### config.mk
export PLATFORM = ihp-sg13g2
export DESIGN_NAME = uart_rx_cfg
export DESIGN_NICKNAME = d
export VERILOG_FILES = /design/src/rtl/uart_rx_cfg.sv
export SDC_FILE = /design/constraint.sdc
export NUM_CORES = 1
export LEC_CHECK = 0
export ABC_AREA = 0
export BUFFER_PORTS_ARGS = -buffer_cell sg13g2_buf_2
export CORE_AREA = 20 20 107 110
export CTS_BUF_LIST = sg13g2_buf_16
export DETAILED_ROUTE_END_ITERATION = 6
export DIE_AREA = 0 0 127 130
export PLACE_DENSITY = 0.69
export SYNTH_ARGS = -nofsm -noshare
export SYNTH_HDL_FRONTEND = slang
export SYNTH_SLANG_ARGS = --single-unit
### constraint.sdc
create_clock -name clk -period 1.9 [get_ports clk]
set_input_delay 0.19 -clock clk [delete_from_list [all_inputs] [get_ports clk]]
set_output_delay 0.19 -clock clk [all_outputs]
set_load 0.02 [all_outputs]
### src/rtl/uart_rx_cfg.sv
// uart_rx_cfg: configurable UART receiver with mid-bit sampling, parity/framing checks and a one-word output holding register
module uart_rx_cfg #(
  parameter int CLK_DIV   = 427,
  parameter int DATA_BITS = 8,
  parameter int PARITY    = 0,
  parameter int STOP_BITS = 1
) (
  input  logic                 clk,
  input  logic                 rst_n,
  input  logic                 rx,
  output logic [DATA_BITS-1:0] data_out,
  output logic                 data_valid,
  input  logic                 data_ready,
  output logic                 parity_err,
  output logic                 frame_err,
  output logic                 overrun,
  output logic                 busy
);
  localparam int TW = $clog2(CLK_DIV);
  typedef enum logic [2:0] {IDLE, START, DATA, PAR, STOP} state_t;
  state_t               state_q, state_d;
  logic [1:0]           sync_q;
  logic                 rx_s, half_bit, full_bit;
  logic [TW-1:0]        tmr_q, tmr_d;
  logic [3:0]           cnt_q, cnt_d;
  logic [DATA_BITS-1:0] sh_q, sh_d, dout_q, dout_d;
  logic                 armed_q, armed_d, pe_q, pe_d, fe_q, fe_d, done_q, done_d;
  logic                 vld_q, vld_d, pe_o_q, pe_o_d, fe_o_q, fe_o_d, ovr_q, ovr_d;
  assign rx_s       = sync_q[1];
  assign half_bit   = tmr_q == TW'(CLK_DIV/2 - 1);
  assign full_bit   = tmr_q == TW'(CLK_DIV - 1);
  assign busy       = state_q != IDLE;
  assign data_out   = dout_q;
  assign data_valid = vld_q;
  assign frame_err  = fe_o_q;
  assign overrun    = ovr_q;
  assign parity_err = (PARITY != 0) & pe_o_q;
  // Frame FSM: start qualification, mid-bit sampling of data/parity/stop, and the re-arm rule after a low stop bit
  always_comb begin
    state_d = state_q;
    tmr_d   = tmr_q + 1'b1;
    cnt_d   = cnt_q;
    sh_d    = sh_q;
    armed_d = armed_q;
    pe_d    = pe_q;
    fe_d    = fe_q;
    done_d  = 1'b0;
    case (state_q)
      IDLE: begin
        tmr_d   = '0;
        armed_d = armed_q | rx_s;
        if (!rx_s && armed_q) begin
          state_d = START;
          pe_d    = 1'b0;
          fe_d    = 1'b0;
        end
      end
      START: if (half_bit) begin
        tmr_d   = '0;
        cnt_d   = '0;
        state_d = rx_s ? IDLE : DATA;
      end
      DATA: if (full_bit) begin
        tmr_d = '0;
        cnt_d = cnt_q + 1'b1;
        sh_d  = {rx_s, sh_q[DATA_BITS-1:1]};
        if (cnt_q == 4'(DATA_BITS - 1)) begin
          cnt_d   = '0;
          state_d = (PARITY != 0) ? PAR : STOP;
        end
      end
      PAR: if (full_bit) begin
        tmr_d   = '0;
        pe_d    = ^{sh_q, rx_s, PARITY == 1};
        state_d = STOP;
      end
      STOP: if (full_bit) begin
        tmr_d = '0;
        cnt_d = cnt_q + 1'b1;
        fe_d  = fe_q | ~rx_s;
        if (cnt_q == 4'(STOP_BITS - 1)) begin
          state_d = IDLE;
          armed_d = rx_s;
          done_d  = 1'b1;
        end
      end
      default: state_d = IDLE;
    endcase
  end
  // Output holding register: load on completion unless a held word is still unaccepted, in which case drop and flag overrun
  always_comb begin
    dout_d = dout_q;
    pe_o_d = pe_o_q;
    fe_o_d = fe_o_q;
    vld_d  = vld_q & ~data_ready;
    ovr_d  = done_q & vld_q & ~data_ready;
    if (done_q && !(vld_q && !data_ready)) begin
      dout_d = sh_q;
      pe_o_d = pe_q;
      fe_o_d = fe_q;
      vld_d  = 1'b1;
    end
  end
  // Synchronizer and receive-side state
  always_ff @(posedge clk) begin
    if (!rst_n) begin
      sync_q  <= 2'b11;
      state_q <= IDLE;
      tmr_q   <= '0;
      cnt_q   <= '0;
      sh_q    <= '0;
      armed_q <= 1'b0;
      pe_q    <= 1'b0;
      fe_q    <= 1'b0;
      done_q  <= 1'b0;
    end else begin
      sync_q  <= {sync_q[0], rx};
      state_q <= state_d;
      tmr_q   <= tmr_d;
      cnt_q   <= cnt_d;
      sh_q    <= sh_d;
      armed_q <= armed_d;
      pe_q    <= pe_d;
      fe_q    <= fe_d;
      done_q  <= done_d;
    end
  end
  // Consumer-facing registers
  always_ff @(posedge clk) begin
    if (!rst_n) begin
      dout_q <= '0;
      pe_o_q <= 1'b0;
      fe_o_q <= 1'b0;
      vld_q  <= 1'b0;
      ovr_q  <= 1'b0;
    end else begin
      dout_q <= dout_d;
      pe_o_q <= pe_o_d;
      fe_o_q <= fe_o_d;
      vld_q  <= vld_d;
      ovr_q  <= ovr_d;
    end
  end
endmodule

# Word level (Yosys, flattened, before mapping)

Cells that the tools add are included.

Logic and storage cells: 78
Output and inout bits: 13
Input bits: 4
Register bits after elaboration: 40

Reductions and logical operators: 18
Add/subtract/negate cells: 2
Mux-type cells: 25
Eq/ne operators: 14
Bitwise operators: 7

Operators by type and width:

| operator            | count |
|---|---|
| $pmux 9 s3          | 1 |
| $mux 3              | 7 |
| $mux 9              | 2 |
| $mux 4              | 4 |
| $pmux 3 s5          | 1 |
| $ne 2x2->1 const B  | 7 |
| $pmux 4 s3          | 1 |
| $add 9x1->9 const B | 1 |
| $eq 9x8->1 const B  | 1 |
| $eq 9x9->1 const B  | 1 |
| $reduce_and 3->1    | 3 |
| $reduce_and 7->1    | 1 |
| $eq 3x2->1 const B  | 2 |
| $mux 1              | 6 |
| $reduce_bool 3->1   | 2 |
| $add 4x1->4 const B | 1 |
| $eq 4x3->1 const B  | 1 |
| $logic_not 4->1     | 1 |
| $pmux 1 s2          | 2 |
| $reduce_and 4->1    | 1 |
| $and 1x1->1         | 3 |
| $eq 3x1->1 const B  | 1 |
| $eq 3x3->1 const B  | 1 |
| $logic_and 1x1->1   | 3 |
| other kinds (8)     | 12 |

# Longest topological paths before layout

Depth in word-level cells: 5
Mapped depth: 6
Mapped depth without buffers: 5

# Least setup slack after synthesis

OpenSTA, ideal clock, no wires.

Kind: flip-flop to flip-flop
Start point: register tmr_q[0]
End point: register tmr_q[3]
Period minus slack after synthesis: 1081 ps
Required time: 1775 ps
Buffers on the path: 0
Setup slack: 819 ps
Cell stages (with the launch flop): 6
Setup time: 125 ps
Arrival time: 956 ps
Cells stage by stage: dfrbpq_1 or2_2 nor4_2 a21oi_1 o21ai_1 nor2_1

Word-level cells in the longest chain between the ends: 3
Elaborated cells between the ends (all ways): 6
Those cells by class: add/sub (1); eq/ne (2); mux (3)

RTL lines:

| item                                | line | text |
|---|---|---|
| start: declaration                  | 24   | `logic [TW-1:0] tmr_q, tmr_d;` |
| start signal: assignment            | 119  | `tmr_q <= tmr_d;` |
| $add 9x1->9 (tied with other cells) | 41   | `tmr_d = tmr_q + 1'b1;` |
| $mux 9 (on tied branches)           | n/a  |  |
| $pmux 9 s3 *                        | 48   | `case (state_q)` |

Mark *: on every way between the ends. The rest lies on a longest branch, timed or not.
A chain may end at the register's enable or synchronous reset.

# Worst setup path after layout

Start point: register state_q[1]
End point: output busy

Word-level cells in the longest chain between the ends: 1

RTL lines:

| item                     | line | text |
|---|---|---|
| start: declaration       | 21   | `state_t state_q, state_d;` |
| start signal: assignment | 118  | `state_q <= state_d;` |
| $reduce_bool 3->1        | 32   | `assign busy = state_q != IDLE;` |
| end: declaration         | 17   | `output logic busy` |

Every way passes these cells.

==> summary.txt <==
Critical path
  – Worst Path Buf+Inv: 2
  – FF-to-FF path depth: 6
  – CP cell instances: buf_1, nor2_1, nand2b_1, buf_2
  – WS Path Type: flip-flop to output port
  – Crit Reg-Reg Endpoint: sh_q[6]$_SDFFE_PN0P_
  – Startpoint types: flip-flop
  – R2R Path Start: state_q[2]$_SDFFE_PN0P_
  – Slowest stage cell, crit path: nor2_1
  – Slowest stage delay, CP: about 300 ps
  – Data required time of the critical path: 1710 ps
  – Critical Path AT: between 1000 and 1500 ps
  – Flop2flop setup slack: approximately 650 ps
  – CP max FO: 8
  – CP delay by family, top: simple AND/OR/NAND/NOR gates
  – CP Capture Type: output port

Finish
  – Layout Cells excl Fill: 262
  – Multi-input logic area: about 0.0015 sq mm
  – Area growth syn-to-layout: 22.7%
  – Filler instances: around 400
  – N_diodes: 0
  – Nets@finish: 268
  – FF/Latch Area: a little under 0.002 sq mm
  – Share of layout cells above drive strength 1: 0.122

STA
  – Hold Fails Final Rpt: 0
  – FMAX: 784 MHz
  – Final setup skew: approximately 3.4 ps
  – Rel. slew slack: 0.870
  – Final slew viol count: 0
  – Max-fanout violation count: 0
  – Fin Setup TNS: 0 ps
  – Final setup violation count: 0
  – Worst Tran Pin Value: between 300 and 400 ps
  – Fin crit share: 0.671
  – RSZ-0062 raised after global routing: false
  – Min Tclk post-route: around 1300 ps

Synth
  – Syn. warnings: 1
  – Mapped Cells: between 150 and 200
  – #FFs+latches synth: 40
  – Netlist cell types: 30
  – Average cell area after synthesis: between 15 and 20 sq um
  – Mapped Area: 0.00362 sq mm
  – Register area share after synthesis: 0.541

Route
  – Drt total wl: ~5100 microns
  – Drt wl/cell: slightly below 20 microns
  – Post-route DRC violation count: 0
  – Metal4 wire length: roughly 47 microns
  – Post-route Metal2 wirelength: 3200 microns
  – Vias per inst: roughly 5.3
  – Post-route ant nets: 0
  – Metal3 routed WL: ~1900 microns
  – DR pass1 iterations: 4
  – Starting DRT DRC Count: 75
  – Vias: 1,376

Worst hold path
  – Hold depth: 2
  – Hold_sp: rx
  – Worst Hold Path EP: sync_q[0]$_SDFF_PN1_
  – Hold Path Class: input pin to flip-flop

Floorplanning
  – N_taps: 0
  – DIE AREA: about 0.017 sq mm
  – Row Count: 23
  – Core area: between 0.007 and 0.008 sq mm
  – Die W: ~130 microns
  – Die Y: about 130 microns
  – Initial Util: 0.482
  – I/O pin cnt: 17

Pwr
  – Power Dens Cells: 478 mW/mm^2
  – Internal power: 1.84 mW
  – PnR Total Power: 2.12 mW
  – Maximum VDD drop: between 4 and 5 mV
  – Clock share of power: 0.444
  – Switching Power: approximately 0.28 mW
  – P_leak: 216 nW
  – Flop pwr share: 0.540
  – Combinational fraction of design power: 0.016
  – Switching Fraction: 0.134

GRT
  – Largest net degree at the start of global routing: 9
  – Total global-route track usage: 0.0454
  – Initial antenna violation count: 0
  – Vias in the first global route: between 1,000 and 1,500
  – Total grt overflow: 0
  – First-pass GRT wire length: around 8300 microns

Job
  – Max-Cap Viols: 0

Clocking
  – Htree depth: 3
  – CTS tree: built
  – Root Buffer: buf_16
  – CTS buffer count: 9
  – Hold Buf Count CTS: 0
  – Post-cts sizing count: 0
  – Post-CTS Setup Inserts: 0
  – Skew-Pair Late Insertion Delay: about 160 ps
  – Longest Clk Path Bufs: 2
  – Clk sinks: 40
  – Clk slew on worst S/H paths: about 20 ps

Placed design
  – Hpwl dp: ~4000 microns
  – Dpl cells: 253
  – Port bufs: 15
  – RePlAce Congestion: 0.453

Outcome
  – Outcome: completed
## cell type report
| type | instances | share of cell area |
|---|---|---|
| Multi-Input combinational cell | 139 | 0.344 |
| Tie cell | 41 | 0.0670 |
| Sequential cell | 40 | 0.441 |
| Inverter | 10 | 0.0123 |
| Timing Repair Buffer | 23 | 0.0437 |
| Clock buffer | 9 | 0.0919 |
## metrics by stage
stage                     setup slack (ps)  hold WS [ps]   util  instance area [sq um]
after global routing                   509           195  0.591                   4440
after CTS                              618           190  0.591                   4440
after detailed placement               653           267  0.537                   4030
after global placement                 644           261  0.537                   4030
after floorplan                        819           253      -                   3900
final                                  625           194  0.591                   4440
## cell usage after synthesis
cell type / count / area share
and2_1: 19 / 0.048
dfrbpq_1: 40 / 0.54
tiehi: 1 / 0.0020
nand3_1: 10 / 0.025
nand4_1: 4 / 0.012
nor3_2: 1 / 0.0045
nand2b_1: 7 / 0.018
a21oi_1: 7 / 0.018
or2_2: 1 / 0.0030
nor2_1: 20 / 0.040
mux2_1: 17 / 0.085
buf_1: 5 / 0.010
or3_1: 1 / 0.0035
o21ai_1: 10 / 0.025
or4_1: 3 / 0.012
nor4_2: 2 / 0.012
nor2b_1: 3 / 0.0075
buf_2: 3 / 0.0075
or3_2: 1 / 0.0040
a22oi_1: 4 / 0.012
nand2b_2: 2 / 0.0080
nor4_1: 2 / 0.0060
nor3_1: 6 / 0.015
mux2_2: 1 / 0.0055
nand2_1: 6 / 0.012
and3_1: 3 / 0.011
tielo: 1 / 0.0020
inv_1: 10 / 0.015
xor2_1: 3 / 0.012
xnor2_1: 6 / 0.024
## cell families (layout without fill, tap and decap cells)
logic type | after synthesis | count (layout) | synth area share
AO/OA/AOI/OAI | 21 | 21 | 0.0546
multiplexers | 18 | 18 | 0.0907
XOR/XNOR | 9 | 9 | 0.0361
other | 2 | 41 | 0.00401
buffers and inverters | 18 | 42 | 0.0326
AND/OR/NAND/NOR | 91 | 91 | 0.241
flip-flops | 40 | 40 | 0.541
## worst max path at each step
stage | start | to | slack, ps | cells past startpoint
global route | state_q[1]$_SDFFE_PN0P_ | busy | 510 | 4
detailed placement | tmr_q[3]$_SDFF_PN0_ | tmr_q[3]$_SDFF_PN0_ | 650 | 6
global placement | state_q[2]$_SDFFE_PN0P_ | sh_q[6]$_SDFFE_PN0P_ | 640 | 6
CTS | state_q[1]$_SDFFE_PN0P_ | busy | 620 | 4
floorplan | tmr_q[0]$_SDFF_PN0_ | tmr_q[3]$_SDFF_PN0_ | 820 | 5
finish | state_q[1]$_SDFFE_PN0P_ | busy | 620 | 4
## flip-flops by register name, indices dropped and copies added, names as in the netlist
name	cells
tmr_q	9
state_q	3
cnt_q	4
sync_q	2
data_out	8
overrun	1
fe_q	1
done_q	1
frame_err	1
armed_q	1
sh_q	8
data_valid	1
## power by group through the flow
| stage | Sequential [mW] | Combinational [mW] | Clock [mW] |
|---|---|---|---|
| after floorplan | 1.15 | 0.0253 | 0 |
| after global placement | 1.15 | 0.0321 | 0 |
| after detailed placement | 1.15 | 0.0321 | 0 |
| after CTS | 1.15 | 0.0322 | 0.961 |
| after global routing | 1.15 | 0.0388 | 0.988 |
| final | 1.15 | 0.0334 | 0.943 |
## cells in the final DEF (no fill, tap or decap), drive strengths merged, types with 6 or more instances in the layout
master | Yosys | final
a21oi | 7 | 7
and2 | 19 | 19
buf | 8 | 32
dfrbpq | 40 | 40
inv | 10 | 10
mux2 | 18 | 18
nand2 | 6 | 6
nand2b | 9 | 9
nand3 | 10 | 10
nor2 | 20 | 20
nor3 | 7 | 7
o21ai | 10 | 10
tiehi | 1 | 40
xnor2 | 6 | 6
## routing by layer
layer | vias to the layer above | part of all wire | track usage
Metal1 | 800 | - | -
Metal5 | - | 0 | 0
Metal2 | 564 | 0.63 | 0.130
Metal3 | 12 | 0.36 | 0.0594
Metal4 | 0 | 0.0092 | 0
Note: power is estimated with default switching activity, not from simulation.
